**config.mk**
```make
export PLATFORM = ihp-sg13g2
export DESIGN_NAME = gs_clk_select_flat
export DESIGN_NICKNAME = d
export VERILOG_FILES = /design/src/rtl/gs_clk_select_if.sv /design/src/rtl/gs_clk_select.sv /design/src/flat_wrapper.sv
export SDC_FILE = /design/constraint.sdc
export NUM_CORES = 1
export LEC_CHECK = 0
export BUFFER_PORTS_ARGS = -buffer_cell sg13g2_buf_2
export CORE_AREA = 18 18 81 84
export DETAILED_ROUTE_END_ITERATION = 12
export DIE_AREA = 0 0 99 102
export GPL_TIMING_DRIVEN = 0
export PLACE_DENSITY_LB_ADDON = 0.1
export SYNTH_ARGS = -nofsm -noshare
export SYNTH_HDL_FRONTEND = slang
export SYNTH_SLANG_ARGS = --single-unit
```
**constraint.sdc**
```tcl
create_clock -name clk24in -period 0.9 [get_ports clk24in]
set_input_delay 0.045 -clock clk24in [delete_from_list [all_inputs] [get_ports clk24in]]
set_output_delay 0.045 -clock clk24in [all_outputs]
set_load 0.005 [all_outputs]
```
**src/rtl/gs_clk_select_if.sv**
```systemverilog
// Signal bundle for the selectable clock generator: the asynchronous select
// pins, the external reference input and the generated clock output.
`timescale 1ns/1ps

interface gs_clk_select_if;
    logic clk20in;
    logic clksel0;
    logic clksel1;
    logic clkout;

    // Board/driver side: drives the selects and the reference, sees the clock.
    modport master (
        output clk20in,
        output clksel0,
        output clksel1,
        input  clkout
    );

    // Generator side: samples the selects and the reference, drives the clock.
    modport slave (
        input  clk20in,
        input  clksel0,
        input  clksel1,
        output clkout
    );
endinterface

```
**src/rtl/gs_clk_select.sv**
```systemverilog
// Glitch-free selectable clock generator. clkout is a flop output derived
// from clk24in: /2, /4, /8, or a resampled copy of clk20in. A source change
// lets the current high phase finish, then holds clkout low for a guard gap
// before restarting the divider on the new source.
`timescale 1ns/1ps

module gs_clk_select #(
    parameter int SYNC_STAGES = 2,
    parameter int GAP_CYCLES  = 2
) (
    input  logic            clk24in,
    input  logic            coldres,
    gs_clk_select_if.slave  bus
);

    localparam int GW = (GAP_CYCLES > 1) ? $clog2(GAP_CYCLES) : 1;
    localparam logic [GW-1:0] GAP_LAST = GW'(GAP_CYCLES - 1);

    typedef enum logic [1:0] {
        RUN   = 2'd0,
        DRAIN = 2'd1,
        GAP   = 2'd2
    } state_t;

    // Selected source value for a given select code, divider count and
    // resampled reference.
    function automatic logic src(input logic [1:0] s, input logic [2:0] c, input logic x);
        logic v;
        case (s)
            2'b00:   v = c[0];
            2'b01:   v = c[1];
            2'b11:   v = c[2];
            2'b10:   v = x;
            default: v = 1'b0;
        endcase
        return v;
    endfunction

    logic [SYNC_STAGES-1:0] sel0_sync;
    logic [SYNC_STAGES-1:0] sel1_sync;
    logic [SYNC_STAGES-1:0] c20_sync;
    logic [1:0]             sel_s;
    logic                   c20_s;

    state_t                 state;
    logic [1:0]             cur_sel;
    logic [2:0]             cnt;
    logic [GW-1:0]          gcnt;
    logic                   clkout_r;
    logic                   src_now;

    assign sel_s   = {sel1_sync[SYNC_STAGES-1], sel0_sync[SYNC_STAGES-1]};
    assign c20_s   = c20_sync[SYNC_STAGES-1];
    assign bus.clkout = clkout_r;

    // Resynchronise the asynchronous select pins and the external reference.
    always_ff @(posedge clk24in) begin
        if (coldres) begin
            sel0_sync <= '0;
            sel1_sync <= '0;
            c20_sync  <= '0;
        end else begin
            sel0_sync <= {sel0_sync[SYNC_STAGES-2:0], bus.clksel0};
            sel1_sync <= {sel1_sync[SYNC_STAGES-2:0], bus.clksel1};
            c20_sync  <= {c20_sync[SYNC_STAGES-2:0],  bus.clk20in};
        end
    end

    // Value the current source presents this cycle.
    always_comb begin
        src_now = 1'b0;
        if (state != GAP) begin
            src_now = src(cur_sel, cnt, c20_s);
        end else begin
            src_now = 1'b0;
        end
    end

    // Switch controller: run the selected source, drain its high phase on a
    // select change, hold a low guard gap, then restart on the new source.
    always_ff @(posedge clk24in) begin
        if (coldres) begin
            state    <= RUN;
            cur_sel  <= 2'b00;
            cnt      <= 3'd0;
            gcnt     <= '0;
            clkout_r <= 1'b0;
        end else begin
            case (state)
                RUN: begin
                    clkout_r <= src_now;
                    cnt      <= cnt + 3'd1;
                    if (sel_s != cur_sel) begin
                        state <= DRAIN;
                    end
                end
                DRAIN: begin
                    if (clkout_r) begin
                        // Let the high phase finish at its natural length.
                        clkout_r <= src_now;
                        cnt      <= cnt + 3'd1;
                    end else begin
                        clkout_r <= 1'b0;
                        gcnt     <= '0;
                        state    <= GAP;
                    end
                end
                GAP: begin
                    clkout_r <= 1'b0;
                    if (gcnt == GAP_LAST) begin
                        // Take whatever select is present now, even if it
                        // matches the old one; divider restarts from zero.
                        cur_sel <= sel_s;
                        cnt     <= 3'd0;
                        gcnt    <= '0;
                        state   <= RUN;
                    end else begin
                        gcnt <= gcnt + GW'(1);
                    end
                end
                default: begin
                    state    <= RUN;
                    cnt      <= 3'd0;
                    gcnt     <= '0;
                    clkout_r <= 1'b0;
                end
            endcase
        end
    end

endmodule

```
**src/flat_wrapper.sv**
```systemverilog
// flat-port wrapper written by rule: the top's interface ports become plain ports
module gs_clk_select_flat 
#(
    parameter int SYNC_STAGES = 2,
    parameter int GAP_CYCLES  = 2
)
  (clk24in, coldres, bus_clk20in, bus_clksel0, bus_clksel1, bus_clkout);
  gs_clk_select_if bus_i ();
  input  logic clk24in;
  input  logic coldres;
  input wire logic [$bits(bus_i.clk20in)-1:0] bus_clk20in;
  input wire logic [$bits(bus_i.clksel0)-1:0] bus_clksel0;
  input wire logic [$bits(bus_i.clksel1)-1:0] bus_clksel1;
  output wire logic [$bits(bus_i.clkout)-1:0] bus_clkout;
  assign bus_i.clk20in = bus_clk20in;
  assign bus_i.clksel0 = bus_clksel0;
  assign bus_i.clksel1 = bus_clksel1;
  assign bus_clkout = bus_i.clkout;
  gs_clk_select #(.SYNC_STAGES(SYNC_STAGES), .GAP_CYCLES(GAP_CYCLES)) u_core (.clk24in(clk24in), .coldres(coldres), .bus(bus_i));
endmodule
```
**ihp-sg13g2_excerpts/config.mk**
```make
# Excerpt of ihp-sg13g2/config.mk
# A value set with ?= is a default, which the design's own settings replace.
export DONT_USE_CELLS += \
sg13g2_lgcp_1 \
sg13g2_sighold \
sg13g2_slgcp_1 \
sg13g2_dfrbp_2
export IO_PLACER_V ?= Metal2
export IO_PLACER_H ?= Metal3
export CORE_MARGIN ?= 17.5
export PLACE_DENSITY ?= 0.65
export MIN_ROUTING_LAYER    ?= Metal2
export MAX_ROUTING_LAYER    ?= Metal5
```
**ihp-sg13g2_excerpts/tech.lef**
```lef
# Excerpt of ihp-sg13g2/lef/sg13g2_tech.lef
LAYER Metal1
  TYPE ROUTING ;
  DIRECTION HORIZONTAL ;
  PITCH 0.42 ;
  WIDTH 0.16 ;
END Metal1
LAYER Metal2
  TYPE ROUTING ;
  DIRECTION VERTICAL ;
  PITCH 0.48 ;
  WIDTH 0.20 ;
END Metal2
LAYER Metal3
  TYPE ROUTING ;
  DIRECTION HORIZONTAL ;
  PITCH 0.42 ;
  WIDTH 0.20 ;
END Metal3
LAYER Metal4
  TYPE ROUTING ;
  DIRECTION VERTICAL ;
  PITCH 0.48 ;
  WIDTH 0.20 ;
END Metal4
LAYER Metal5
  TYPE ROUTING ;
  DIRECTION HORIZONTAL ;
  PITCH 0.42 ;
  WIDTH 0.20 ;
END Metal5
# Excerpt of ihp-sg13g2/lef/sg13g2_stdcell.lef
SITE CoreSite
  CLASS CORE ;
  SIZE 0.48 BY 3.78 ;
END CoreSite
```
**ihp-sg13g2_excerpts/setRC.tcl**
```tcl
# Excerpt of ihp-sg13g2/setRC.tcl
# kohm/um and pF/um, for estimates until the routed wires are extracted.
set_layer_rc -layer Metal2 -resistance 2.53519E-03 -capacitance 1.69121E-04
set_layer_rc -layer Metal3 -resistance 1.54329E-03 -capacitance 1.82832E-04
set_layer_rc -layer Metal4 -resistance 6.31424E-04 -capacitance 1.66454E-04
set_layer_rc -layer Metal5 -resistance 6.84051E-04 -capacitance 8.57431E-05
set_wire_rc -signal -resistance 2.07259E-03 -capacitance 1.73072E-04
set_wire_rc -clock -resistance 2.48603E-03 -capacitance 1.44812E-04
```
**ihp-sg13g2_excerpts/cells.lib**
```liberty
/* Excerpt of the cell library that the flow read, with its values unchanged. Cells: for some kinds
   of gate, the type with the most instances after synthesis (run 1). It also covers part of the
   worst setup path after synthesis (run 1). Some of that path's arcs have their delay table, in
   full. The other tables are samples, cut to their first index points. Everything else is left out.
   */
/* ihp-sg13g2/lib/sg13g2_stdcell_typ_1p20V_25C.lib */
library (sg13g2_stdcell_typ_1p20V_25C) {
  delay_model : table_lookup;
  capacitive_load_unit (1,pf);
  leakage_power_unit : "1pW";
  time_unit : "1ns";
  voltage_unit : "1V";
  nom_temperature : 25;
  nom_voltage : 1.2;
  operating_conditions (sg13g2_stdcell_typ_1p20V_25C) {
    process : 1;
    temperature : 25;
    voltage : 1.2;
  }
  power_lut_template (POWER_7x7ds1) {
    variable_1 : input_transition_time;
    variable_2 : total_output_net_capacitance;
  }
  lu_table_template (TIMING_DELAY_7x7ds1) {
    variable_1 : input_net_transition;
    variable_2 : total_output_net_capacitance;
  }
  power_lut_template (passive_POWER_7x1ds1) {
    variable_1 : input_transition_time;
  }
  cell (sg13g2_a21oi_2) {
    area : 14.5152;
    pin (Y) {
      direction : "output";
      function : "!((A1*A2)+B1)";
      max_capacitance : 0.6;
      timing () {
        related_pin : "A1";
        timing_sense : negative_unate;
        timing_type : combinational;
        cell_rise (TIMING_DELAY_7x7ds1) {
          index_1 ("0.0186, 0.0966, 0.174, 0.3294, 0.6408, 1.263, 2.5074");
          index_2 ("0.001, 0.0468, 0.078, 0.1296, 0.216, 0.36, 0.6");
          values ( \
            "0.0426892, 0.17852, 0.269002, 0.418546, 0.668609, 1.08553, 1.78121", \
            "0.0672979, 0.210893, 0.301835, 0.45173, 0.702437, 1.11971, 1.81559", \
            "0.0802396, 0.238021, 0.330107, 0.480263, 0.7311, 1.14825, 1.84389", \
            "0.0951889, 0.285704, 0.384, 0.537452, 0.789222, 1.20678, 1.90207", \
            "0.110399, 0.361723, 0.476112, 0.64425, 0.905577, 1.32634, 2.02224", \
            "0.124845, 0.46811, 0.612654, 0.813549, 1.10723, 1.55231, 2.25791", \
            "0.1438, 0.608124, 0.804323, 1.06648, 1.4228, 1.93615, 2.69882" \
          );
        }
      }
    }
    pin (A1) {
      direction : "input";
      capacitance : 0.00581304;
      rise_capacitance : 0.00575811;
      fall_capacitance : 0.00586796;
    }
    pin (A2) {
      direction : "input";
      capacitance : 0.00608028;
      rise_capacitance : 0.00617136;
      fall_capacitance : 0.0059892;
    }
    pin (B1) {
      direction : "input";
      capacitance : 0.00564011;
      rise_capacitance : 0.00578165;
      fall_capacitance : 0.00549856;
    }
  }
  cell (sg13g2_dfrbpq_1) {
    area : 48.9888;
    cell_leakage_power : 510.516;
    pin (Q) {
      direction : "output";
      function : "IQ";
      max_capacitance : 0.3;
    }
    pin (CLK) {
      direction : "input";
      capacitance : 0.00276968;
      rise_capacitance : 0.00296935;
      fall_capacitance : 0.00253673;
      internal_power () {
        rise_power (passive_POWER_7x1ds1) {
          index_1 ("0.0186, 0.0966");
          values ( \
            "0.0110468, 0.0106605" \
          );
        }
      }
    }
    pin (D) {
      direction : "input";
      capacitance : 0.00141962;
      rise_capacitance : 0.00140953;
      fall_capacitance : 0.00142972;
    }
    pin (RESET_B) {
      direction : "input";
      capacitance : 0.00508666;
      rise_capacitance : 0.00509659;
      fall_capacitance : 0.00507838;
    }
    ff (IQ,IQN) {
      clear : "RESET_B'";
      clocked_on : "CLK";
      next_state : "D";
    }
  }
  cell (sg13g2_inv_1) {
    area : 5.4432;
    cell_leakage_power : 63.0032;
    pin (Y) {
      direction : "output";
      function : "!(A)";
      max_capacitance : 0.3;
    }
    pin (A) {
      direction : "input";
      capacitance : 0.00286745;
      rise_capacitance : 0.0029192;
      fall_capacitance : 0.00281571;
    }
  }
  cell (sg13g2_nand2_1) {
    area : 7.2576;
    cell_leakage_power : 81.2456;
    pin (Y) {
      direction : "output";
      function : "!(A*B)";
      max_capacitance : 0.3;
    }
    pin (A) {
      direction : "input";
      capacitance : 0.00288593;
      rise_capacitance : 0.00292764;
      fall_capacitance : 0.00284422;
    }
    pin (B) {
      direction : "input";
      capacitance : 0.00297812;
      rise_capacitance : 0.00309603;
      fall_capacitance : 0.0028602;
    }
  }
  cell (sg13g2_nor2b_1) {
    area : 9.072;
    cell_leakage_power : 130.258;
    pin (Y) {
      direction : "output";
      function : "!(A+!B_N)";
      max_capacitance : 0.3;
      internal_power () {
        related_pin : "B_N";
        rise_power (POWER_7x7ds1) {
          index_1 ("0.0186, 0.0966");
          index_2 ("0.001, 0.0234");
          values ( \
            "0.00436584, 0.0045332", \
            "0.00426615, 0.00448037" \
          );
        }
      }
    }
    pin (A) {
      direction : "input";
      capacitance : 0.00292348;
      rise_capacitance : 0.00299738;
      fall_capacitance : 0.00284958;
    }
    pin (B_N) {
      direction : "input";
      capacitance : 0.00226593;
      rise_capacitance : 0.00229613;
      fall_capacitance : 0.00223574;
    }
  }
  cell (sg13g2_nor2b_2) {
    area : 12.7008;
    pin (Y) {
      direction : "output";
      function : "!(A+!B_N)";
      max_capacitance : 0.6;
      timing () {
        related_pin : "B_N";
        timing_sense : positive_unate;
        timing_type : combinational;
        cell_rise (TIMING_DELAY_7x7ds1) {
          index_1 ("0.0186, 0.0966, 0.174, 0.3294, 0.6408, 1.263, 2.5074");
          index_2 ("0.001, 0.0468, 0.078, 0.1296, 0.216, 0.36, 0.6");
          values ( \
            "0.0785573, 0.213982, 0.30378, 0.452294, 0.700361, 1.11411, 1.80351", \
            "0.116584, 0.252127, 0.34221, 0.490906, 0.739416, 1.15316, 1.84362", \
            "0.14183, 0.278166, 0.368214, 0.51686, 0.765546, 1.17908, 1.86885", \
            "0.178896, 0.316831, 0.406917, 0.555457, 0.803968, 1.21797, 1.90772", \
            "0.230183, 0.372619, 0.462722, 0.611102, 0.859727, 1.27363, 1.96328", \
            "0.299348, 0.451771, 0.541562, 0.690273, 0.938432, 1.35275, 2.04218", \
            "0.39223, 0.563752, 0.653312, 0.801278, 1.05065, 1.46385, 2.15312" \
          );
        }
      }
    }
    pin (A) {
      direction : "input";
      capacitance : 0.00567165;
      rise_capacitance : 0.00582798;
      fall_capacitance : 0.00551533;
    }
    pin (B_N) {
      direction : "input";
      capacitance : 0.00268047;
      rise_capacitance : 0.00272502;
      fall_capacitance : 0.00263592;
    }
  }
}
```
After elaboration in Yosys (flattened, before gate mapping) --
Index checks and enable logic that the tools add are counted.
Operators by class: add/subtract/negate cells 2, $mul 0, div/mod/pow operators 0, $lt $le $gt $ge 0, equality and inequality tests 11, shift operators 0, mux-type cells 14, bitwise operators 1, reductions and logical operators 6
Operator list (count):
- one-hot mux 3 bit (3 select lines) | 1
- equality test 2 bit (second input constant) | 3
- 2-to-1 mux 2 bit | 3
- 2-to-1 mux 3 bit | 2
- inequality test 2 x 1 -> 1 bit (second input constant) | 3
- one-hot mux 2 bit (3 select lines) | 1
- AND reduction 2 bit | 3
- equality test 2 x 1 -> 1 bit (second input constant) | 2
- zero test 2 bit | 2
- 2-to-1 mux 1 bit | 4
- inequality test 2 bit (second input constant) | 2
- one-hot mux 1 bit (4 select lines) | 1
- adder 3 x 1 -> 3 bit (second input constant) | 1
- one-hot mux 1 bit (3 select lines) | 1
- AND reduction 3 bit | 1
- inequality test 2 bit | 1
- one-hot mux 1 bit (2 select lines) | 1
- adder 1 bit (second input constant) | 1
- NOT 1 bit | 1
Storage, ports and cells: bits in registers 15, latch bits 0, bits in writable memories 0, bits in read-only memories 0, bits of input ports 5, output and inout port bits 1, word-level logic and storage cells 42, memories 0

Depth between registers and ports, before layout --
Gate-level depths: netlist (run 1).
depth after elaboration 5, gate-level depth with buffers 5, gate-level depth less buffers 4

Worst setup path after synthesis (run 1) --
No wires, ideal clock.
path kind reg2reg, start reg u_core.state[1], end reg u_core.cnt[1], library setup time 0.122 ns, arrival 0.619 ns, data required time 0.778 ns, slack 0.158 ns, cell stages (with the launch flop) 5, buffers on the path 0, clock period less this slack 0.742 ns, cells stage by stage dfrbpq_1 > nor2b_2 > a22oi_1 > a21o_1 > a21oi_2
Between the ends: cells in the longest elaborated chain, start to end 3, elaborated cells on any way between the ends 7, classes of those cells eq/ne (4); mux (1); reduce/logical (2)
RTL lines:
- start, declared | line gs_clk_select.sv:45 | state_t state;
- start signal, assigned | line gs_clk_select.sv:83 | state <= RUN;
- start signal, assigned | line gs_clk_select.sv:94 | state <= DRAIN;
- start signal, assigned | line gs_clk_select.sv:105 | state <= GAP;
- equality test 2 bit or equality test 2 x 1 -> 1 bit (tied branches) | line gs_clk_select.sv:89 | case (state)
- inequality test 2 x 1 -> 1 bit (no source line)
- AND reduction 2 bit (no source line)
- end signal, assigned | line gs_clk_select.sv:92 | cnt <= cnt + 3'd1;
- end signal, assigned | line gs_clk_select.sv:101 | cnt <= cnt + 3'd1;
- end, declared | line gs_clk_select.sv:47 | logic [2:0] cnt;
Several ways; a longest one is shown, not always the timed one. A chain may end at the register's enable or synchronous reset.

Final worst setup path (run 1) --
Same ends and word-level chain as after synthesis.

The excerpt's cells in the synthesized netlist (run 1) --
Instances and area:
- dfrbpq_1 | count 15, area 734.8 µm²
- nor2b_1 | count 7, area 63.5 µm²
- inv_1 | count 5, area 27.2 µm²
- nand2_1 | count 4, area 29.0 µm²
- a21oi_2 | count 1, area 14.5 µm²
- nor2b_2 | count 1, area 12.7 µm²
- types not in the excerpt (18) | count 32, area 377.3 µm²
- total | count 65, area 1259.1 µm²

Cell delays on the worst setup path before layout (run 1) --
No wires, ideal clock.
Launch: path kind reg2reg, clock arrival at the launching flip-flop 0.0000 ns
Arc by arc:
- dfrbpq_1 | pins CLK->Q, transitions rise->rise, slew at the input 0.0000 ns, load 0.0114 pF, arc delay 0.1777 ns
- nor2b_2 | pins B_N->Y, transitions rise->rise, slew at the input 0.0572 ns, load 0.0155 pF, arc delay 0.1402 ns
- a22oi_1 | pins A2->Y, transitions rise->fall, slew at the input 0.0895 ns, load 0.0085 pF, arc delay 0.1096 ns
- a21o_1 | pins A2->X, transitions fall->fall, slew at the input 0.0872 ns, load 0.0059 pF, arc delay 0.1422 ns
- a21oi_2 | pins A1->Y, transitions fall->rise, slew at the input 0.0363 ns, load 0.0014 pF, arc delay 0.0495 ns
At the end point: arrival 0.6192 ns, data required time 0.7776 ns, slack 0.1584 ns

==> flow_summary_export.csv, run 1 <==
group,metric,value,unit
clock_network,clkTransAtPathRegs,50,ps
setup_path,worstSetupPathType,"flop to flop",
global_routing,globalRouteTotalUtil,0.02785,
detailed_routing,drc,0,
floorplanning,fp.dieH,102,µm
placement,finalWeightedCongestion,0.4542,
placement,dp_hpwl,1320,µm
setup_path,max_stage_delay,200,ps
timing,rsz0062_at_grt,"false",
layout,area_growth,23.05,%
synth,synthTopCellsByArea,"dfrbpq_1, nor2b_1, xor2_1",
floorplanning,row_count,17,
synth,synthCells,65,
timing,timing.fmax,1146,MHz
floorplanning,initial_utilization,0.3140,
synth,syn_avg_cell_area,19.37,µm²
timing,tns,0,ps
pwr,power,1.624,mW
setup_path,worstReg2RegEnd,"u_core.cnt[1]",
setup_path,arrival,930,ps
min_path,worst_hold_path_type,"input port to flop",
floorplanning,pin_count,6,
clock_network,worstSkewPairLatency,180,ps
layout,antenna_cells,0,
pwr,p_per_area,1048,nW/µm²
flow_run,max_cap_viol_count,0,
min_path,whs_path_depth,2,
floorplanning,core_area,4010,µm²
synth,ys_seq_area_frac,0.5836,
setup_path,reg2reg_depth,6,
setup_path,crit_family,"compound AO/OA/AOI/OAI gates",
synth,synth_top_cell_area_share,0.5836,
global_routing,overflow,0,
synth,syn-cell-area,1259,µm²
setup_path,r2r-start,"u_core.state[1]",
synth,netlist_top_cells_count,"dfrbpq_1, nor2b_1, inv_1, nor2_1, nand2_1",
floorplanning,nWellTaps,0,
setup_path,endpoint_kind,"flop",
synth,yosysUniqueCellTypes,24,
clock_network,numCtsBuffers,5,
pwr,p_leak,157.8,nW
global_routing,grt_max_degree,9,
clock_network,htree_num_levels,2,
pwr,peakVddDrop,4164,µV
clock_network,cts_root_buf,"buf_2",
layout,final_area,1550,µm²
placement,dpl_cell_area,1421,µm²
clock_network,clockBufferDepth,2,
timing,slew_headroom,0.9273,
setup_path,rrSetupSlack,30,ps
layout,fin_nets,102,
placement,port_buffers,5,
detailed_routing,detail_route.iter0.violations,31,
global_routing,grt_pass1_vias,480,
timing,worst_pin_slew,182.2,ps
global_routing,antenna_found_initial,0,
setup_path,critPathRequiredTime,960,ps
timing,fin_skew,5.474,ps
min_path,worstHoldStart,"bus_clksel1",
floorplanning,die-area,10100,µm²
clock_network,clock_sinks,15,
layout,drive_above_1_share,0.1875,
setup_path,cpMaxStageDelayCell,"dfrbpq_2",
setup_path,crit_chain,"buf_8 > buf_8 > nor2_2 > a22oi_1 > nand3_1 > a21oi_2",
global_routing,grt_pass1_wl,2793,µm
setup_path,crit_fanout,8,
detailed_routing,num_vias,481,
timing,drv_fanout,0,
timing,finalMaxSlewViolations,0,
detailed_routing,routed_wl,1776,µm
timing,finalCritPeriodShare,0.9699,
synth,yosysWarningCount,1,
timing,hold_viol,0,
timing,setup_viol,0,
synth,synth_ff_type,"dfrbpq_1",
synth,synth_most_common_cell,"dfrbpq_1",
synth,yosysTopAreaCell,"dfrbpq_1",
setup_path,critPathLaunchType,"flop",
floorplanning,die_w,99,µm
setup_path,crit_top_cell,"buf_8",
clock_network,cts_tree,"done",
synth,synth_seq_cells,15,
detailed_routing,final_antenna_net_count,0,
min_path,hold_end,"u_core.sel1_sync[0]",
setup_path,crit_buf_inv,2,
detailed_routing,firstDrtPassIters,3,
status,status,"finished clean",
detailed_routing,viasPerCell,5.010,
detailed_routing,wl_per_cell,18.50,µm
timing,final.min_clock_period,872.9,ps
[repair_timing]
action	CTS	global route
cloned	0	0
resized for setup	3	3
hold endpoints to repair	0	3
pin swaps	2	3
hold buffers	0	3
endpoints found under the setup margin	2	3
setup buffers	1	0
[through the flow]
stage,setup WS (ps),instances,hold WS (ps),util
detailed placement,-116.7,86,197.5,0.3543
finish,27.12,96,17.35,0.3864
floorplan,158.4,79,97.72,-
global route,0.4504,96,3.806,0.3864
CTS,12.67,93,4.674,0.3710
global placement,48.64,84,194.4,0.3507
[power breakdown]
part / switching, mW / internal (mW)
Combinational: 0.124 / 0.160
Clock: 0.144 / 0.113
Sequential: 0.0658 / 1.02
[kinds of logic after synthesis]
group	after synthesis	synth area share
other	1	0.005764
XOR/XNOR	4	0.04611
flip-flops	15	0.5836
AND/OR/NAND/NOR	26	0.1859
multiplexers	2	0.04467
buffers and inverters	7	0.04611
AO/OA/AOI/OAI	10	0.08781
[metal layers]
metal / routed length [µm] / vias to the layer above / share of wire / track usage
Metal5: 0 / - / 0 / 0
Metal4: 15 / 0 / 0.0084 / 0
Metal3: 795 / 6 / 0.45 / 0.04571
Metal2: 965 / 194 / 0.54 / 0.06770
Metal1: - / 281 / - / -
[area by class of cell]
type	instances	area (µm²)
fillers	267	2460
flip-flops and latches	15	740.3
multi-input cells	42	459.0
repair buffers	11	132.5
tie cells	15	108.9
clock buffers	5	45.36
plain buffers	2	30.84
inverters	5	27.22
clock inverters	1	5.443
[how the worst max path moves through the flow]
stage,start,cells past startpoint,end,slack [ps]
2_1_floorplan,u_core.state[1],4,u_core.cnt[1],160
3_3_place_gp,u_core.state[0],4,u_core.cnt[1],50
3_5_place_dp,u_core.state[1],6,u_core.cnt[1],-120
4_1_cts,u_core.state[1],6,u_core.cnt[1],10
5_1_grt,u_core.state[1],6,u_core.cnt[1],0.5
6_report,u_core.state[1],6,u_core.cnt[1],30
[cell usage in the layout (no fill, tap or decap)]
| master | netlist | final |
|---|---|---|
| a21o_1 | 1 | 1 |
| a21oi_1 | 2 | 2 |
| a21oi_2 | 1 | 1 |
| a221oi_1 | 1 | 1 |
| a22oi_1 | 3 | 3 |
| buf_1 | 1 | 3 |
| buf_2 | 0 | 10 |
| buf_8 | 1 | 2 |
| dfrbpq_1 | 15 | 12 |
| dfrbpq_2 | 0 | 3 |
| dlygate4sd3_1 | 0 | 3 |
| inv_1 | 5 | 6 |
| mux2_1 | 1 | 1 |
| mux4_1 | 1 | 1 |
| nand2_1 | 4 | 4 |
| nand2b_1 | 1 | 1 |
| nand3_1 | 3 | 3 |
| nand3b_1 | 1 | 1 |
| nor2_1 | 5 | 5 |
| nor2_2 | 1 | 1 |
| nor2b_1 | 7 | 7 |
| nor2b_2 | 1 | 1 |
| nor4_1 | 3 | 3 |
| o21ai_1 | 2 | 2 |
| tiehi | 1 | 15 |
| xnor2_1 | 1 | 1 |
| xor2_1 | 3 | 3 |
[state kept, by name, summed over array words and instances (netlist names)]
register           flops
u_core.bus.clkout      1
u_core.c20_sync        2
u_core.cnt             3
u_core.cur_sel         2
u_core.gcnt            1
u_core.sel0_sync       2
u_core.sel1_sync       2
u_core.state           2
No activity file was read; power rests on OpenSTA's default activity.
==> inputs of run 2 (changes only) <==
Settings changed: ABC_AREA set to 1.
==> run 2 against run 1 <==
  * Maximum frequency up 8.7%
  * Wire length is 1.8% lower
  * Clock power rose by 5%
  * Highest routed layer unchanged
==> flow_summary_export.csv, run 2 <==
group,metric,value,unit
global_routing,antenna_found_initial,0,
timing,finalMaxSlewViolations,0,
placement,dp.cells,94,
placement,finalWeightedCongestion,0.4546,
floorplanning,core_area,4010,µm²
clock_network,htree_num_levels,2,
synth,synthTopCellsByArea,"dfrbpq_1, a21oi_1, inv_1",
setup_path,critPathRequiredTime,960,ps
floorplanning,die-area,10100,µm²
synth,yosysTopAreaCell,"dfrbpq_1",
detailed_routing,num_vias,480,
timing,timing.fmax,1245,MHz
timing,final.min_clock_period,803.3,ps
pwr,p_leak,158.2,nW
pwr,peakVddDrop,7009,µV
timing,slew_headroom,0.9317,
timing,worst_pin_slew,171.4,ps
setup_path,worstSetupPathType,"flop to flop",
timing,hold_viol,0,
layout,largest_reg_flops,3,
placement,port_buffers,5,
detailed_routing,viasPerCell,4.615,
synth,syn-cell-area,1256,µm²
clock_network,cts_tree,"done",
setup_path,cpMaxStageDelayCell,"dfrbpq_2",
synth,netlist_top_cells_count,"dfrbpq_1, inv_1, a21oi_1",
synth,synthCells,74,
timing,fin_ws,96.74,ps
floorplanning,nWellTaps,0,
setup_path,crit_fanout,7,
layout,mostFrequentLayoutCell,"tiehi",
min_path,worst_hold_path_type,"flop to flop",
setup_path,endpoint,"u_core.cnt[2]",
synth,yosysWarningCount,1,
timing,fin_skew,6.227,ps
floorplanning,row_count,17,
clock_network,clock_sinks,15,
setup_path,reg2reg_depth,6,
global_routing,grt_max_degree,9,
setup_path,endpoint_kind,"flop",
detailed_routing,drc,0,
global_routing,overflow,0,
setup_path,arrival,870,ps
synth,synth_ff_type,"dfrbpq_1",
global_routing,grt_pass1_vias,553,
synth,synth_seq_cells,15,
layout,final_util,0.3810,
timing,drv_fanout,0,
setup_path,crit_family,"simple AND/OR/NAND/NOR gates",
floorplanning,pin_count,6,
clock_network,clkTransAtPathRegs,50,ps
setup_path,crit_chain,"inv_4 > nor3_2 > nor2_2 > inv_2 > nand2_1 > a21oi_2",
synth,synth_top_cell_area_share,0.5853,
placement,dp_hpwl,1279,µm
layout,final_cell_mix,"tiehi, dfrbpq_1, inv_1, buf_2, a21oi_1",
status,status,"finished clean",
synth,yosysUniqueCellTypes,19,
timing,tns,0,ps
global_routing,globalRouteTotalUtil,0.03066,
floorplanning,initial_utilization,0.3131,
detailed_routing,wl_per_cell,16.77,µm
timing,rsz0062_at_grt,"false",
layout,fin_cells,104,
detailed_routing,final_antenna_net_count,0,
pwr,p_per_area,1143,nW/µm²
timing,setup_viol,0,
layout,top_register,"u_core.cnt",
setup_path,rrSetupSlack,100,ps
setup_path,worstReg2RegEnd,"u_core.cnt[2]",
global_routing,grt_pass1_wl,3132,µm
clock_network,cts_root_buf,"buf_2",
layout,n_fill_cell,265,
setup_path,critPathLaunchType,"flop",
layout,antenna_cells,0,
layout,fin_nets,110,
setup_path,max_stage_delay,250,ps
clock_network,worstSkewPairLatency,180,ps
detailed_routing,routed_wl,1744,µm
clock_network,numCtsBuffers,5,
layout,area_growth,21.68,%
floorplanning,die_w,99,µm
detailed_routing,firstDrtPassIters,2,
setup_path,r2r-start,"u_core.state[1]",
synth,synth_most_common_cell,"dfrbpq_1",
setup_path,crit_buf_inv,2,
detailed_routing,detail_route.iter0.violations,16,
synth,syn_avg_cell_area,16.97,µm²
setup_path,startpoint,"u_core.state[1]",
flow_run,max_cap_viol_count,0,
timing,finalCritPeriodShare,0.8925,
placement,dp_slack,57.37,ps
synth,ys_seq_area_frac,0.5853,
clock_network,clockBufferDepth,2,
floorplanning,fp.dieH,102,µm
setup_path,cp.depth,6,
layout,drive_above_1_share,0.1731,
run 2: repair_timing:
action,CTS,global route
endpoints found under the hold margin,2,2
hold buffers,2,2
gates resized for setup,0,1
setup endpoints to repair,0,3
setup buffers,0,0
run 2: power breakdown:
| group | internal (mW) | switching [mW] |
|---|---|---|
| combinational | 0.144 | 0.193 |
| clock | 0.113 | 0.157 |
| sequential | 1.06 | 0.0752 |
run 2: how the worst min path moves through the flow:
stage | from | to | slack [ps] | cells past startpoint
finish | u_core.sel1_sync[0] | u_core.sel1_sync[1] | 260 | 1
global route | u_core.c20_sync[0] | u_core.c20_sync[1] | 280 | 1
CTS | bus_clksel0 | u_core.sel0_sync[0] | 1 | 2
detailed placement | coldres | u_core.cnt[1] | 180 | 2
global placement | coldres | u_core.cnt[1] | 180 | 2
floorplan | coldres | u_core.cnt[1] | 90 | 1
run 2: cell families (layout without fill, tap and decap cells):
| logic type | after synthesis | count (layout) | synth area share |
|---|---|---|---|
| AND/OR/NAND/NOR | 27 | 27 | 0.1951 |
| flip-flops | 15 | 15 | 0.5853 |
| AO/OA/AOI/OAI | 14 | 14 | 0.1112 |
| buffers and inverters | 14 | 30 | 0.06792 |
| XOR/XNOR | 3 | 3 | 0.03468 |
| other | 1 | 15 | 0.005781 |
run 2: per-layer routing:
metal / vias to the layer above / wire length, µm / track usage
Metal4: 0 / 19 / 0
Metal3: 2 / 715 / 0.04868
Metal2: 186 / 1009 / 0.07663
Metal5: - / 0 / 0
Metal1: 292 / - / -
run 2: metrics by stage:
step | cell area (µm²) | power (mW) | hold slack [ps]
after floorplan | 1357 | 1.388 | 94.90
after global placement | 1403 | 1.479 | 175.7
after detailed placement | 1410 | 1.480 | 178.0
after CTS | 1493 | 1.763 | 1.109
after global routing | 1528 | 1.871 | 278.7
final | 1528 | 1.747 | 262.3
run 2: final cells by class:
class	count	area, µm²	share of cell area
Tie cell	15	108.9	0.07126
Buffer	1	7.258	0.004751
Inverter	13	78.02	0.05107
Clock inverter	1	5.443	0.003563
Timing Repair Buffer	10	117.9	0.07720
Multi-Input combinational cell	44	428.2	0.2803
Sequential cell	15	736.6	0.4822
Clock buffer	5	45.36	0.02969
run 2: worst register-to-register path, stage delays in order, from the launching register on:
cell      delay, ps
dfrbpq_2        250
inv_4            50
nor3_2          110
nor2_2          110
inv_2            40
nand2_1          60
a21oi_2          70
==> inputs of run 3 (changes only) <==
Clock period 0.9 ns to 1 ns, I/O delays scaled along.
==> run 3 against run 2 <==
  * Flip-flop and latch count did not move
  * Die area did not move
  * Sequential share of layout area decreased by 0.062 points
  * Maximum frequency shrank 6.6%
  * First-iteration DRC count unchanged
  * Critical path depth unchanged
  * Global-route usage barely moved
  * Via count stayed put
  * Wire length barely moved
  * Worst setup slack better by 43 ps
  * Worst hold slack is the same
  * Critical endpoint unchanged
  * Largest cell class unchanged
  * Highest routed layer unchanged
==> flow_summary_export.csv, run 3 (synthesis gave the netlist of run 2 again) <==
group,metric,value,unit
setup_path,endpoint_kind,"flop",
setup_path,rrSetupSlack,140,ps
layout,fin_nets,110,
timing,fin_ws,139.8,ps
clock_network,clockBufferDepth,2,
pwr,p_leak,158.2,nW
timing,rsz0062_at_grt,"false",
detailed_routing,wl_per_cell,16.76,µm
floorplanning,die_w,99,µm
setup_path,critPathLaunchType,"flop",
global_routing,overflow,0,
clock_network,worstSkewPairLatency,180,ps
layout,final_cell_mix,"dfrbpq_1, tiehi, inv_1, buf_2, a21oi_1",
clock_network,htree_num_levels,2,
global_routing,grt_pass1_wl,3088,µm
setup_path,arrival,920,ps
clock_network,clock_sinks,15,
min_path,whs_path_depth,1,
layout,fin_cells,104,
global_routing,grt_pass1_vias,548,
clock_network,cts_tree,"done",
floorplanning,row_count,17,
placement,dp_hpwl,1279,µm
min_path,worst_hold_path_type,"flop to flop",
detailed_routing,wl_metal4,19,µm
layout,top_register,"u_core.cnt",
global_routing,globalRouteTotalUtil,0.03035,
placement,port_buffers,5,
setup_path,reg2reg_depth,6,
detailed_routing,num_vias,480,
setup_path,critPathRequiredTime,1060,ps
global_routing,grt_max_degree,9,
detailed_routing,wl_metal2,1008,µm
clock_network,cts_root_buf,"buf_2",
detailed_routing,detail_route.iter0.violations,16,
detailed_routing,detailroute.wirelength.metal3,715,µm
timing,finalMaxSlewViolations,0,
timing,timing.fmax,1162,MHz
setup_path,worstSetupPathType,"flop to flop",
floorplanning,fp.dieH,102,µm
detailed_routing,routed_wl,1743,µm
placement,dp.cells,94,
timing,worst_pin_slew,171.4,ps
pwr,p_per_area,1028,nW/µm²
detailed_routing,drc,0,
floorplanning,pin_count,6,
detailed_routing,firstDrtPassIters,2,
floorplanning,core_area,4010,µm²
clock_network,ctsResizeCount,0,
timing,slew_headroom,0.9317,
timing,tns,0,ps
timing,drv_fanout,0,
layout,drive_above_1_share,0.1635,
global_routing,antenna_found_initial,0,
floorplanning,initial_utilization,0.3131,
timing,finalCritPeriodShare,0.8602,
detailed_routing,viasPerCell,4.615,
pwr,peakVddDrop,6308,µV
timing,setup_viol,0,
placement,finalWeightedCongestion,0.4546,
layout,antenna_cells,0,
status,status,"finished clean",
floorplanning,die-area,10100,µm²
setup_path,crit_fanout,7,
timing,final.min_clock_period,860.2,ps
timing,fin_skew,6.218,ps
layout,largest_reg_flops,3,
floorplanning,nWellTaps,0,
clock_network,clkTransAtPathRegs,50,ps
flow_run,max_cap_viol_count,0,
clock_network,numCtsBuffers,5,
timing,hold_viol,0,
detailed_routing,final_antenna_net_count,0,
layout,n_fill_cell,266,
placement,dp_slack,157.4,ps
clock_network,cts_setup_buffers,0,
layout,area_growth,21.53,%
[run 3: cell types whose count changed in the layout (fill, tap and decap cells not counted)]
cell	change
dfrbpq_1	+1
dfrbpq_2	-1
[run 3: worst paths after layout]
kind                                           from                  end
worst min register to register  u_core.sel1_sync[0]  u_core.sel1_sync[1]
worst min-delay path            u_core.sel1_sync[0]  u_core.sel1_sync[1]
worst max register to register      u_core.state[1]        u_core.cnt[2]
worst max-delay path                u_core.state[1]        u_core.cnt[2]
[run 3: layout make-up]
class	count	area (µm²)	share of cell area
Multi-Input combinational cell	44	428.2	0.2806
Inverter	13	78.02	0.05113
Buffer	1	7.258	0.004756
Tie cell	15	108.9	0.07134
Sequential cell	15	734.8	0.4816
Clock buffer	5	45.36	0.02973
Timing Repair Buffer	10	117.9	0.07729
Clock inverter	1	5.443	0.003567
[run 3: where the power goes]
part	total (mW)	switching, mW	internal [mW]
logic	0.304	0.174	0.130
clock network	0.244	0.142	0.102
registers	1.02	0.0676	0.954
[run 3: metrics by stage]
step / total power, mW / hold WS (ps) / cell area, µm² / utilization
after global placement: 1.331 / 180.7 / 1403 / 0.3498
after CTS: 1.585 / 4.236 / 1477 / 0.3683
after floorplan: 1.249 / 99.90 / 1357 / -
after detailed placement: 1.332 / 183.0 / 1410 / 0.3516
final: 1.569 / 262.3 / 1526 / 0.3805
after global routing: 1.681 / 278.7 / 1526 / 0.3805
[run 3: repair_timing]
action | CTS | global route
endpoints found under the setup margin | 0 | 0
hold endpoints to repair | 1 | 3
hold buffers | 1 | 3
[run 3: worst max-delay path, cell delays in order (launching register included)]
cell and delay, ps:
dfrbpq_1 290, inv_4 60, nor3_2 110, nor2_2 110
inv_2 40, nand2_1 60, a21oi_2 70
[run 3: per-layer routing]
metal   up-vias  track usage  part of all wire
Metal1      292            -                 -
Metal5        -            0                 0
Metal4        0            0             0.011
Metal3        2      0.04831              0.41
Metal2      186      0.07569              0.58
